File: src/rtl/while_pkg.sv
// Shared types and elaboration helpers for the WhileEnt inverse (restoring divider).
package while_pkg;

  typedef enum logic [1:0] {
    IDLE = 2'd0,
    CALC = 2'd1,
    DONE = 2'd2
  } state_t;

  // Divisor used by the forward datapath: the loop body runs COUNT+1 times.
  function automatic int k_of(input int count);
    return count + 1;
  endfunction

  // K must fit in W bits and be nonzero; W >= 2 keeps the quotient shift well-formed.
  function automatic bit count_legal(input int count, input int w);
    return (w >= 2) && (w <= 30) && (count >= 0) && (count <= (1 << w) - 2);
  endfunction

endpackage

File: src/rtl/while_div_step.sv
// One combinational restoring-division step: shift in a dividend bit, subtract K if it fits.
module while_div_step #(
  parameter int W = 8
) (
  input  logic [W:0]   i_rem,
  input  logic         i_bit,
  input  logic [W-1:0] i_k,
  output logic [W:0]   o_rem,
  output logic         o_q_bit
);

  logic [W+1:0] w_r;

  assign w_r = {i_rem, i_bit};

  always_comb begin
    o_rem   = w_r[W:0];
    o_q_bit = 1'b0;
    if (w_r >= (W+2)'(i_k)) begin
      // The difference is below K, so it always fits the W+1 bit remainder.
      o_rem   = (W+1)'(w_r - (W+2)'(i_k));
      o_q_bit = 1'b1;
    end
  end

endmodule

File: src/rtl/while_inv.sv
// Recovers A from XOUT/B: S = XIN+B (wrapping), then S/K and S%K over W restoring steps.
module while_inv
  import while_pkg::*;
#(
  parameter int W     = 8,
  parameter int COUNT = 4
) (
  input  logic         CLK,
  input  logic         RST,
  input  logic         IN_VALID,
  output logic         IN_READY,
  input  logic [W-1:0] XIN,
  input  logic [W-1:0] B,
  output logic         OUT_VALID,
  input  logic         OUT_READY,
  output logic [W-1:0] A_OUT,
  output logic [W-1:0] REM,
  output logic         EXACT
);

  localparam bit          COUNT_OK = count_legal(COUNT, W);
  localparam logic [W-1:0] K       = W'(k_of(COUNT));
  localparam int          CW       = $clog2(W);

  generate
    if (!COUNT_OK) begin : g_bad_count
      $error("while_inv: COUNT must satisfy 0 <= COUNT <= 2**W-2");
    end
  endgenerate

  state_t         r_state;
  state_t         w_state_next;
  logic [W-1:0]   r_s;
  logic [W:0]     r_rem;
  logic [W-1:0]   r_quo;
  logic [CW-1:0]  r_cnt;
  logic [W-1:0]   r_a_out;
  logic [W-1:0]   r_rem_out;
  logic           r_exact;
  logic [W:0]     w_rem_next;
  logic           w_q_bit;
  logic [W-1:0]   w_quo_next;

  while_div_step #(.W(W)) u_step (
    .i_rem   (r_rem),
    .i_bit   (r_s[W-1]),
    .i_k     (K),
    .o_rem   (w_rem_next),
    .o_q_bit (w_q_bit)
  );

  assign w_quo_next = W'({r_quo, w_q_bit});

  always_ff @(posedge CLK) begin
    if (RST) r_state <= IDLE;
    else     r_state <= w_state_next;
  end

  always_comb begin
    w_state_next = r_state;
    case (r_state)
      IDLE:    if (IN_VALID)       w_state_next = CALC;
      CALC:    if (r_cnt == '0)    w_state_next = DONE;
      DONE:    if (OUT_READY)      w_state_next = IDLE;
      default:                     w_state_next = IDLE;
    endcase
  end

  assign IN_READY  = (r_state == IDLE);
  assign OUT_VALID = (r_state == DONE);

  always_ff @(posedge CLK) begin
    if (RST) begin
      r_s       <= '0;
      r_rem     <= '0;
      r_quo     <= '0;
      r_cnt     <= '0;
      r_a_out   <= '0;
      r_rem_out <= '0;
      r_exact   <= 1'b0;
    end else begin
      case (r_state)
        IDLE: begin
          if (IN_VALID) begin
            r_s   <= XIN + B;
            r_rem <= '0;
            r_quo <= '0;
            r_cnt <= CW'(W - 1);
          end
        end
        CALC: begin
          r_s   <= r_s << 1;
          r_rem <= w_rem_next;
          r_quo <= w_quo_next;
          if (r_cnt != '0) begin
            r_cnt <= r_cnt - 1'b1;
          end else begin
            // Results are only published on the final step so they stay stable otherwise.
            r_a_out   <= w_quo_next;
            r_rem_out <= w_rem_next[W-1:0];
            r_exact   <= (w_rem_next == '0);
          end
        end
        default: ;
      endcase
    end
  end

  assign A_OUT = r_a_out;
  assign REM   = r_rem_out;
  assign EXACT = r_exact;

endmodule

File: config.mk
export PLATFORM = asap7
export DESIGN_NAME = while_inv
export DESIGN_NICKNAME = d
export VERILOG_FILES = /design/src/rtl/while_pkg.sv /design/src/rtl/while_div_step.sv /design/src/rtl/while_inv.sv
export SDC_FILE = /design/constraint.sdc
export NUM_CORES = 1
export LEC_CHECK = 0
export ABC_AREA = 1
export BUFFER_PORTS_ARGS = -buffer_cell BUFx2_ASAP7_75t_R
export CAP_MARGIN = 40
export CORE_MARGIN = 1
export CORE_UTILIZATION = 31
export CORNER = WC
export DETAILED_ROUTE_END_ITERATION = 10
export PLACE_DENSITY = 0.6
export SLEW_MARGIN = 30
export SYNTH_ARGS = -nofsm -noshare
export SYNTH_HDL_FRONTEND = slang
export SYNTH_HIERARCHICAL = 1
export SYNTH_MINIMUM_KEEP_SIZE = 0
export SYNTH_SLANG_ARGS = --single-unit
File: constraint.sdc
# times in ps, capacitances in fF
create_clock -name CLK -period 690 [get_ports CLK]
set_input_delay 69 -clock CLK [delete_from_list [all_inputs] [get_ports CLK]]
set_output_delay 69 -clock CLK [all_outputs]
set_load 5 [all_outputs]
After elaboration in Yosys (flattened, before gate mapping)

Cells that the tools add are included.

Bits in registers: 46
Bits of input ports: 20
Logic and storage cells: 43
Output and inout port bits: 19

Mux-type cells: 15
$add $sub $neg: 3
Magnitude comparators: 1
Equal/unequal tests: 6
Reduce and logical (&&, ||, !) cells: 9
Bitwise logic cells: 1

Operators by type and width:

| kind                                                                     | number |
|---|---|
| 9-bit two-way mux                                                        | 2 |
| 9-bit case mux with 2 select lines                                       | 1 |
| 8-bit case mux with 2 select lines                                       | 1 |
| 7-bit case mux with 2 select lines                                       | 1 |
| 10-bit by 3-bit >= comparator with 1-bit output (second input constant)  | 1 |
| 9-bit logical NOT                                                        | 1 |
| 9-bit by 3-bit subtractor with 9-bit output (second input constant)      | 1 |
| 8-bit adder                                                              | 1 |
| 8-bit two-way mux                                                        | 1 |
| 7-bit two-way mux                                                        | 1 |
| 2-bit two-way mux                                                        | 3 |
| 3-bit two-way mux                                                        | 2 |
| 2-bit inequality test (second input constant)                            | 3 |
| 2-bit case mux with 3 select lines                                       | 1 |
| 3-bit case mux with 2 select lines                                       | 1 |
| 3-bit AND reduction                                                      | 2 |
| 2-bit AND reduction                                                      | 2 |
| 3-bit logical NOT                                                        | 1 |
| 3-bit nonzero test                                                       | 1 |
| 3-bit by 1-bit subtractor with 3-bit output (second input constant)      | 1 |
| 2-bit by 1-bit equality test with 1-bit output (second input constant)   | 1 |
| 2-bit equality test (second input constant)                              | 1 |
| 2-bit logical NOT                                                        | 1 |
| 2-bit by 1-bit inequality test with 1-bit output (second input constant) | 1 |
| 3 further kinds                                                          | 3 |

Depth between registers and ports, before layout

Gate-level depths: netlist of the first run.

Depth after elaboration: 3
Gate-level depth with buffers: 15
Mapped depth without buffers: 14

Cells and area by module

The synthesis of the first run kept the hierarchy.

By module, submodules not included:

| module         | times used | area an instance (sq um) | sequential area each (sq um) | cells each |
|---|---|---|---|---|
| while_inv      | 1          | 34.890                   | 13.414                       | 289 |
| while_div_step | 1          | 11.518                   | 0.000                        | 119 |

Worst setup path before layout of the first run

OpenSTA, ideal clock, no wires.

Path type: flip-flop to flip-flop
Start: register r_s[7]
End: register r_exact, in the netlist EXACT
Setup time: 29.9 ps
Setup slack: 71.4 ps
Required time: 660.1 ps
Period minus slack after synthesis: 618.6 ps
Stages on the path, launching flop included: 15
Data arrival time: 588.7 ps
Cell sequence: DFFHQNx1 -> INVx1 -> INVx1 -> NAND2x1 -> INVx1 -> FAx1 -> NAND2x1 -> AOI21x1 -> AOI21x1 -> NAND2x2 -> BUFx12f -> OAI21x1 -> OR4x1 -> OR5x1 -> AOI21x1

Cells in the longest elaborated chain, start to end: 3

RTL lines:

| what                                                                                                           | line                                       | RTL |
|---|---|---|
| from (decl)                                                                                                    | while_inv.sv:33                            | `logic [W-1:0] r_s;` |
| from (signal assigned)                                                                                         | while_inv.sv:85                            | `r_s <= XIN + B;` |
| from (signal assigned)                                                                                         | while_inv.sv:92                            | `r_s <= r_s << 1;` |
| 9-bit by 3-bit subtractor with 9-bit output or 10-bit by 3-bit >= comparator with 1-bit output (tied branches) | while_div_step.sv:21, while_div_step.sv:19 |  |
| 9-bit two-way mux *                                                                                            | while_div_step.sv:19                       | `if (w_r >= (W+2)'(i_k)) begin` |
| net w_rem_next[0]                                                                                              | while_inv.sv:40                            | `logic [W:0] w_rem_next;` |
| 9-bit logical NOT *                                                                                            | while_inv.sv:101                           | `r_exact <= (w_rem_next == '0);` |
| to (signal assigned)                                                                                           | while_inv.sv:101                           |  |
| to (decl)                                                                                                      | while_inv.sv:39                            | `logic r_exact;` |

Mark *: on every way through the listed nets, which the timed path passes. The rest lies on a longest branch.
A chain may end at the register's enable or synchronous reset.

Final worst setup path of the first run

Ends and elaborated chain as after synthesis.

==> results.tsv, run 1 <==
metric	value	unit
HPWL after detailed placement	636	um
path type of the worst setup path	register to register	
Area Overhead vs Synth	13.1	%
Longest Clk Path Bufs	2	
sequential cell area fraction in the yosys report	28.9	%
top sig layer	M5	
Sw Share	32.1	%
number of inserted diodes	0	
global route total overflow	0	
Synth Area per Inst	0.114	sq um
Crit-path slowest cell	DFFHQNx1	
total negative setup slack	0	ps
clock network power share	27.5	%
post-route insts no fill	552	
largest net degree at the start of global routing	29	
most frequent cells in the layout	INVx1, DFFHQNx1, BUFx2, NAND2x1, OAI21x1	
Final Power	167	uW
YS warnings	33	
Setup violations, final	0	
CP Max Fanout	13	
CTS Buf Count	5	
GRT Util Overall	5.00	%
Vias	3092	
share of cells above drive strength 1	32.7	%
worst-path cell chain	INVx1, INVx1, NAND2x1, INVx1, FAx1, NAND2x1, AOI21x1, AOI21x1, NAND2x2, OAI21x1, OR4x1, OR5x1, AOI21x1	
Port Buffers	38	
Hold Buf Count CTS	0	
max-slew violations	0	
Gate power share	30.0	%
Leakage	0.629	uW
Slew HR	42.7	%
Fin. Hold Viols	0	
CTS tree	built	
nets@finish	483	
CTS Sinks	46	
Post-Syn Area	46.4	sq um
commonest non-fill, non-tap cell in the layout	INVx1	
WL/cell	1.42	um
CP endpoint kind	register	
Max Cap Violations	0	
Vias/cell	5.60	
first-pass GRT wire length	1.33	mm
vias in the first global route	2966	
Worst-path clk slew	43	ps
Internal	113	uW
total die area	203	sq um
Placer Congestion	0.569	
Initial DRC Count	45	
Routed Antenna Nets	0	
Post-Syn Instances	408	
FMAX	1.52	GHz
crit path buf inv count	3	
row count	45	
synthesized flop and latch total	46	
dpl cells	544	
Slowest Stage Delay on Critical Path	81	ps
wire length on M4	49	um
CP top delay family	simple AND/OR/NAND/NOR gates	
Total Wirelength	786	um
worst skew pair latency	85	ps
status	finished clean	
worst slew pin tran	183	ps
M3 WL	399	um
Reg power frac	42.5	%
Chip Height	14.2	um
fin crit share	95.2	%
P_sw	53.6	uW
DIE WIDTH	14.2	um
Core Region	148	sq um
depth of the CTS H-tree	2	
Arrival @ worst endpoint	718	ps
Peak VDD IR	983	uV
pwr dens	3180	nW/um^2
worst min-delay path class	input pin to register	
clock tree root buffer cell	BUFx4	
Crit path required time	751	ps
number of detailed-route iterations in the first pass	3	
DRC viols	0	
Fin Clk Skew	6.79	ps
Starting Density	31.3	%
CP Launch Type	register	
Yosys cell types	36	
RSZ-0062 raised after global routing	false	
DRT M2 WL	320	um
Post-CTS Setup Inserts	0	
Ports	39	
minimum clock period	657	ps
PostCTS Resize Cnt	0	
[power by group through the flow]
stage | sequential (uW) | clock (uW) | combinational, uW
3_3_place_gp | 73.7 | 0 | 49.1
2_1_floorplan | 73.5 | 0 | 43.8
6_report | 70.9 | 45.9 | 50.1
5_1_grt | 71.2 | 48.1 | 53.1
4_1_cts | 71.0 | 46.5 | 50.5
3_5_place_dp | 73.7 | 0 | 50.4
[final timing paths]
check	start	slack, ps	end	cells after the start
max reg2reg	r_s[7]	33	EXACT	13
min	RST	26	r_s[6]	2
min reg2reg	r_s[2]	98	r_s[3]	2
max	r_s[7]	33	EXACT	13
[synth_stat cells (all sizes together)]
master  instances  share of area [%]
AO21            8                1.5
XOR2           12                4.1
NAND2          41                8.4
OR5             1               0.25
DFFHQN         46                 29
OAI21          31                7.8
NAND3           3                1.0
TIEHI           1              0.094
AOI21          25                6.3
BUF            21                4.4
FA              2               0.88
INV            90                8.8
NOR2           32                6.4
AO221           1               0.31
NOR3            1               0.35
OA211           7                1.8
OR3             2               0.38
AND3            1               0.19
MAJ             1               0.28
OR2             3               0.57
OR4             1               0.22
AND2           30                5.7
AOI22           1               0.31
AO32           17                4.3
OA21           26                5.7
TIELO           1              0.094
XNOR2           2               0.69
OA22            1               0.31
[flip-flops by register name (all words and copies together) (netlist names)]
register  count
r_rem         9
A_OUT         8
REM           8
r_s           8
r_quo         7
r_cnt         3
r_state       2
EXACT         1
[layout make-up]
| cell class | count | area (sq um) |
|---|---|---|
| Clock buffer | 6 | 0.948 |
| Clock inverter | 2 | 0.219 |
| Tap cell | 90 | 2.62 |
| Fill cell | 773 | 95.8 |
| Inverter | 90 | 4.10 |
| Sequential cell | 46 | 13.4 |
| Timing Repair Buffer | 45 | 3.38 |
| Tie cell | 24 | 1.05 |
| Multi-Input combinational cell | 249 | 26.8 |
[metrics by stage]
stage / instance area, sq um / util (%) / hold slack, ps / worst slack [ps]
2_1_floorplan: 47.4 / - / 94.0 / 71.4
3_3_place_gp: 51.0 / 34.4 / 96.6 / 55.6
3_5_place_dp: 51.3 / 34.6 / 99.3 / 44.6
4_1_cts: 52.5 / 35.4 / 25.9 / 36.2
5_1_grt: 52.5 / 35.4 / 27.1 / 4.63
6_report: 52.5 / 35.4 / 25.7 / 33.1
[kinds of logic (layout without fill, tap and decap cells)]
| kind of cell | Yosys count | after routing | synth area share [%] |
|---|---|---|---|
| compound gates | 117 | 117 | 28.3 |
| xor+xnor | 14 | 14 | 4.84 |
| fa+ha+maj | 3 | 3 | 1.16 |
| buf+inv | 111 | 143 | 13.2 |
| flops | 46 | 46 | 28.9 |
| other cells | 2 | 24 | 0.189 |
| simple gates | 115 | 115 | 23.4 |
[per-layer routing]
metal  up-vias  GRT usage (%)
M7           -              0
M3          83           10.3
M2        1629           11.2
M6           0              0
M1        1363              -
M5           0           1.08
M4          17           1.56
[worst register-to-register path, stage delays in order, from the launching register on]
cell	delay, ps
DFFHQNx1	81
INVx1	31
INVx1	29
NAND2x1	38
INVx1	27
FAx1	51
NAND2x1	26
AOI21x1	39
AOI21x1	34
NAND2x2	75
OAI21x1	46
OR4x1	64
OR5x1	73
AOI21x1	21
(Power assumes the default switching activity.)
==> run 2: changes to the inputs <==
ABC_AREA = 0   (was 1)
==> results.tsv, run 2 <==
metric	value	unit	change
status	finished clean		
final instance area	49.2	sq um	-6.2%
FMAX	1.54	GHz	+1.0%
Fin Clk Skew	7.99	ps	+1.20 ps
Peak VDD IR	1070	uV	+8.6%
Routed Antenna Nets	0		unchanged
Reg power frac	45.4	%	+2.9 points
post-synth top area cell	DFFHQNx1		
P_sw	49.0	uW	-8.6%
Chip Height	13.9	um	-2.3%
Area Overhead vs Synth	12.0	%	
Crit-path slowest cell	DFFHQNx1		
max-slew violations	0		unchanged
Starting Density	31.9	%	+0.56 points
Placed Area	48.3	sq um	-5.9%
ys flop type	DFFHQNx1		
path type of the worst setup path	register to register		
Yosys cell types	43		+19%
Synth top cells by count	DFFHQNx1, INVx1, AND2x2		
worst min-delay path class	input pin to register		
minimum clock period	650	ps	-6.53 ps
share of cells above drive strength 1	45.2	%	+13 points
nets@finish	408		-16%
number of detailed-route iterations in the first pass	4		+1
worst skew pair latency	86	ps	about the same
Arrival @ worst endpoint	713	ps	-5 ps
CTS Sinks	46		unchanged
CP Launch Type	register		
number of inserted diodes	0		unchanged
sequential cell area fraction in the yosys report	30.5	%	+1.6 points
Core Region	138	sq um	-7.0%
Max Cap Violations	0		unchanged
synthesized flop and latch total	46		unchanged
Most Crowded Layer GR	M2		
most frequent cells in the layout	DFFHQNx1, BUFx2, INVx1, AND2x2, OA211x2		
worst-path cell chain	INVx2, NOR2x1, FAx1, MAJx2, MAJx2, AOI221x1, BUFx3, NAND2x2, NAND2x1, XNOR2x1, OR4x1, OR4x1, NAND2x1, OA211x2		
worst slew pin tran	163	ps	-20.4 ps
Vias	2885		-6.7%
row count	43		-4.4%
GRT Util Overall	4.84	%	-0.16 points
Internal	109	uW	-3.7%
most instantiated library cell after synthesis	DFFHQNx1		
Global Route M4 Usage	1.29	%	-0.26 points
Placer Congestion	0.540		-5.0%
Initial DRC Count	38		-16%
PostCTS Resize Cnt	0		unchanged
CP Max Fanout	7		-6
Final Power	158	uW	-5.3%
Gate power share	30.7	%	+0.7 points
Port Buffers	38		unchanged
fin crit share	94.3	%	-0.95 points
first-pass GRT wire length	1.24	mm	-6.7%
max reg flops	9		unchanged
WL/cell	1.57	um	+10%
Crit path required time	752	ps	about the same
largest net degree at the start of global routing	35		+21%
DRC viols	0		unchanged
Slowest Stage Delay on Critical Path	103	ps	+22 ps
grt M3 use	8.85	%	-1.5 points
DIE WIDTH	13.9	um	-2.3%
Post-Syn Instances	344		-16%
CTS tree	built		
Hold Buf Count CTS	0		unchanged
Leakage	0.606	uW	-3.6%
grt M2 use	12.0	%	+0.81 points
depth of the CTS H-tree	2		unchanged
RSZ-0062 raised after global routing	false		
Worst-path clk slew	45	ps	+2 ps
Post-CTS Setup Inserts	0		unchanged
Ports	39		unchanged
clock tree root buffer cell	BUFx4		
Sw Share	31.0	%	-1.1 points
Vias/cell	6.10		+8.9%
Synth Area per Inst	0.128	sq um	+12%
clock network power share	23.8	%	-3.7 points
Setup violations, final	0		unchanged
vias in the first global route	2671		-9.9%
Async S/R FF share, synth	0	%	unchanged
Post-Syn Area	43.9	sq um	-5.3%
total die area	193	sq um	-4.6%
top cell type's share of synthesized area	30.5	%	+1.6 points
YS warnings	33		unchanged
CTS Buf Count	5		unchanged
commonest non-fill, non-tap cell in the layout	DFFHQNx1		
HPWL after detailed placement	588	um	-7.5%
pwr dens	3210	nW/um^2	+1.0%
Fin. Hold Viols	0		unchanged
Longest Clk Path Bufs	2		unchanged
global route total overflow	0		unchanged
Slew HR	49.1	%	+6.4 points
crit path buf inv count	2		-1
CP top delay family	simple AND/OR/NAND/NOR gates		
total negative setup slack	0	ps	unchanged
ranking of synthesized cells by area	DFFHQNx1, XNOR2x2, AND2x2		
Total Wirelength	741	um	-5.7%
CP endpoint kind	register		
Biggest register	r_rem		
-- run 2: path summary, 6_finish.rpt --
kind	slack, ps	startpoint	cells past startpoint	endpoint
worst max-delay path	40	r_s[7]	14	EXACT
worst min-delay path	19	OUT_READY	3	r_state[1]
worst max register to register	40	r_s[7]	14	EXACT
worst min register to register	84	r_s[1]	1	r_s[1]
-- run 2: metal layers --
metal  routed length, um  vias to the layer above
M7                     0                        -
M6                     0                        0
M5                    19                        0
M4                    50                       16
M3                   337                      115
M2                   333                     1549
M1                     -                     1205
-- run 2: kinds of logic after synthesis --
family | Yosys count | share of synthesized area (%)
buffers and inverters | 74 | 9.99
other | 2 | 0.199
AND/OR/NAND/NOR | 90 | 19.0
flip-flops | 46 | 30.5
AO/OA/AOI/OAI | 91 | 25.4
adder cells (fa/ha/maj) | 11 | 3.62
XOR/XNOR | 30 | 11.2
-- run 2: stage by stage --
| stage | worst slack (ps) | std cells | utilization [%] | hold slack [ps] |
|---|---|---|---|---|
| floorplan | -29.7 | 363 | - | 81.3 |
| global placement | 40.9 | 463 | 34.9 | 84.8 |
| detailed placement | 32.8 | 465 | 35.0 | 84.2 |
| CTS | 24.6 | 473 | 35.7 | 16.7 |
| global route | 3.81 | 473 | 35.7 | 15.7 |
| finish | 39.7 | 473 | 35.7 | 19.1 |
-- run 2: cell type report --
type,count,area [sq um]
Clock buffer,6,0.714
Inverter,43,1.92
Tap cell,86,2.51
Multi-Input combinational cell,222,26.1
Fill cell,715,88.7
Tie cell,21,0.919
Timing Repair Buffer,47,3.50
Sequential cell,46,13.4
Clock inverter,2,0.190
-- run 2: power by group through the flow --
stage          clock network, uW  registers (uW)  logic (uW)
4_1_cts                     38.1            71.9        49.0
5_1_grt                     39.8            72.1        51.3
2_1_floorplan                  0            73.8        44.1
3_5_place_dp                   0            74.6        49.0
3_3_place_gp                   0            74.6        48.3
6_report                    37.7            71.9        48.6
-- run 2: tightest hold or removal path, cell delays in order --
cell	delay, ps
BUFx2	22
OR3x1	25
AOI21x1	13
==> run 3: changes to the inputs <==
CORE_MARGIN = 2   (was 1)
CTS_CLUSTER_SIZE = 12   (was unset)
==> results.tsv, run 3 (synthesized netlist as in run 2, its figures left out) <==
metric	value	unit	change
status	finished clean		
global route total overflow	0		unchanged
total die area	253	sq um	+31%
DRT M2 WL	367	um	+10%
Arrival @ worst endpoint	727	ps	+15 ps
hold_sp	OUT_READY		
most frequent cells in the layout	BUFx2, DFFHQNx1, INVx1, AND2x2, OA211x2		
HPWL after detailed placement	634	um	+7.8%
GRT Util Overall	3.95	%	-0.89 points
Final Power	159	uW	+0.55%
wire length on M4	67	um	+34%
Fin. Hold Viols	0		unchanged
Biggest register	r_rem		
Max Cap Violations	0		unchanged
Hold Buf Count CTS	0		unchanged
FF-to-FF Start	r_s[7]		
max-slew violations	0		unchanged
final instance area	49.3	sq um	about the same
DRC viols	0		unchanged
worst min-delay path class	input pin to register		
path type of the worst setup path	register to register		
Routed Antenna Nets	0		unchanged
worst slew pin tran	168	ps	+5.08 ps
Area Overhead vs Synth	12.1	%	about the same
number of inserted diodes	0		unchanged
Core Region	137	sq um	-0.45%
R2R Setup Slk	25	ps	-14 ps
Chip Height	15.9	um	+14%
number of detailed-route iterations in the first pass	2		-2
largest net degree at the start of global routing	26		-26%
Port Buffers	38		unchanged
Slew HR	47.5	%	-1.6 points
DIE WIDTH	15.9	um	+14%
CTS Sinks	46		unchanged
worst-case hold path end point	r_state[1]		
Vias	2939		+1.9%
Total Wirelength	802	um	+8.2%
CTS Buf Count	5		unchanged
clock tree root buffer cell	BUFx4		
minimum clock period	665	ps	+14.3 ps
fin crit share	96.3	%	+2.1 points
Initial DRC Count	54		+42%
Fin Clk Skew	7.13	ps	-0.855 ps
max reg flops	9		unchanged
Filler cells	669		-6.4%
Peak VDD IR	1030	uV	-3.4%
RSZ-0062 raised after global routing	false		
worst skew pair latency	85	ps	about the same
Crit path required time	753	ps	about the same
Placer Congestion	0.528		-2.3%
CP Max Fanout	7		unchanged
CTS tree	built		
Setup violations, final	0		unchanged
commonest non-fill, non-tap cell in the layout	BUFx2		
CP Launch Type	register		
reg2reg path depth	14		unchanged
vias in the first global route	2730		+2.2%
Leakage	0.605	uW	-0.18%
first-pass GRT wire length	1.31	mm	+5.5%
Starting Density	32.0	%	+0.15 points
Vias/cell	6.20		+1.7%
M3 WL	347	um	+3.0%
row count	43		unchanged
Ports	39		unchanged
depth of the CTS H-tree	2		unchanged
WL/cell	1.69	um	+8.0%
share of cells above drive strength 1	45.4	%	+0.14 points
Longest Clk Path Bufs	2		unchanged
PostCTS Resize Cnt	0		unchanged
CP endpoint kind	register		
r2r endpoint	EXACT		
FMAX	1.50	GHz	-2.1%
Worst-path clk slew	43	ps	-2 ps
pwr dens	3230	nW/um^2	+0.46%
nets@finish	409		+0.25%
Placed Area	48.1	sq um	-0.45%
WHS Path Cells	3		unchanged
## run 3: stage by stage
step | utilization [%] | TNS [ps] | instances | worst slack (ps) | hold WS, ps
floorplan | - | -29.7 | 363 | -29.7 | 81.3
global placement | 35.0 | 0 | 463 | 41.7 | 84.5
detailed placement | 35.0 | 0 | 463 | 26.0 | 83.9
CTS | 35.7 | 0 | 471 | 18.6 | 19.0
global route | 35.9 | 0 | 474 | 1.37 | 18.4
finish | 35.9 | 0 | 474 | 25.4 | 19.0
## run 3: what timing repair did
| item | in CTS | in global routing |
|---|---|---|
| endpoints found under the hold margin | 0 | 0 |
| setup endpoints to repair | 0 | 1 |
| setup buffers | 0 | 1 |
## run 3: worst max-delay path, cell delays in order, from the launching register on
cell	delay, ps
DFFHQNx1	102
INVx2	22
NOR2x1	22
FAx1	48
MAJx2	51
MAJx2	40
AOI221x1	28
BUFx2	53
NAND2x2	36
NAND2x1	26
XNOR2x1	38
OR4x1	55
OR4x1	62
NAND2x1	18
OA211x2	42
## run 3: cell type report
cell class	count	area, sq um	share of cell area, %
timing repair buffer	48	3.56	7.22
tap	86	2.51	5.09
multi-input combinational	222	26.1	52.9
clock inverter	1	0.102	0.207
sequential	46	13.4	27.2
clock buffer	7	0.787	1.60
tie	21	0.919	1.86
inverter	43	1.94	3.93
## run 3: metal layers
layer / global-route usage, % / share of wire [%]
M2: 9.53 / 46
M3: 7.21 / 43
M4: 1.55 / 8.4
M5: 0.996 / 2.2
M6: 0 / 0
M7: 0 / 0
## run 3: how the worst max path moves through the flow
stage,from,end,slack (ps),depth (start not counted)
after global placement,r_s[7],EXACT,42,14
after CTS,r_s[7],EXACT,19,14
final,r_s[7],EXACT,25,14
after floorplan,r_s[7],EXACT,-30,14
after detailed placement,r_s[7],EXACT,26,14
after global routing,r_s[7],EXACT,1,14
## run 3: report_power, final
group | leakage (uW) | total [uW] | internal (uW) | switching, uW
Sequential | 0.121 | 71.5 | 69.0 | 2.41
Combinational | 0.469 | 49.5 | 23.4 | 25.7
Clock | 0.0152 | 38.1 | 16.9 | 21.1
Total | 0.605 | 159 | 109 | 49.2
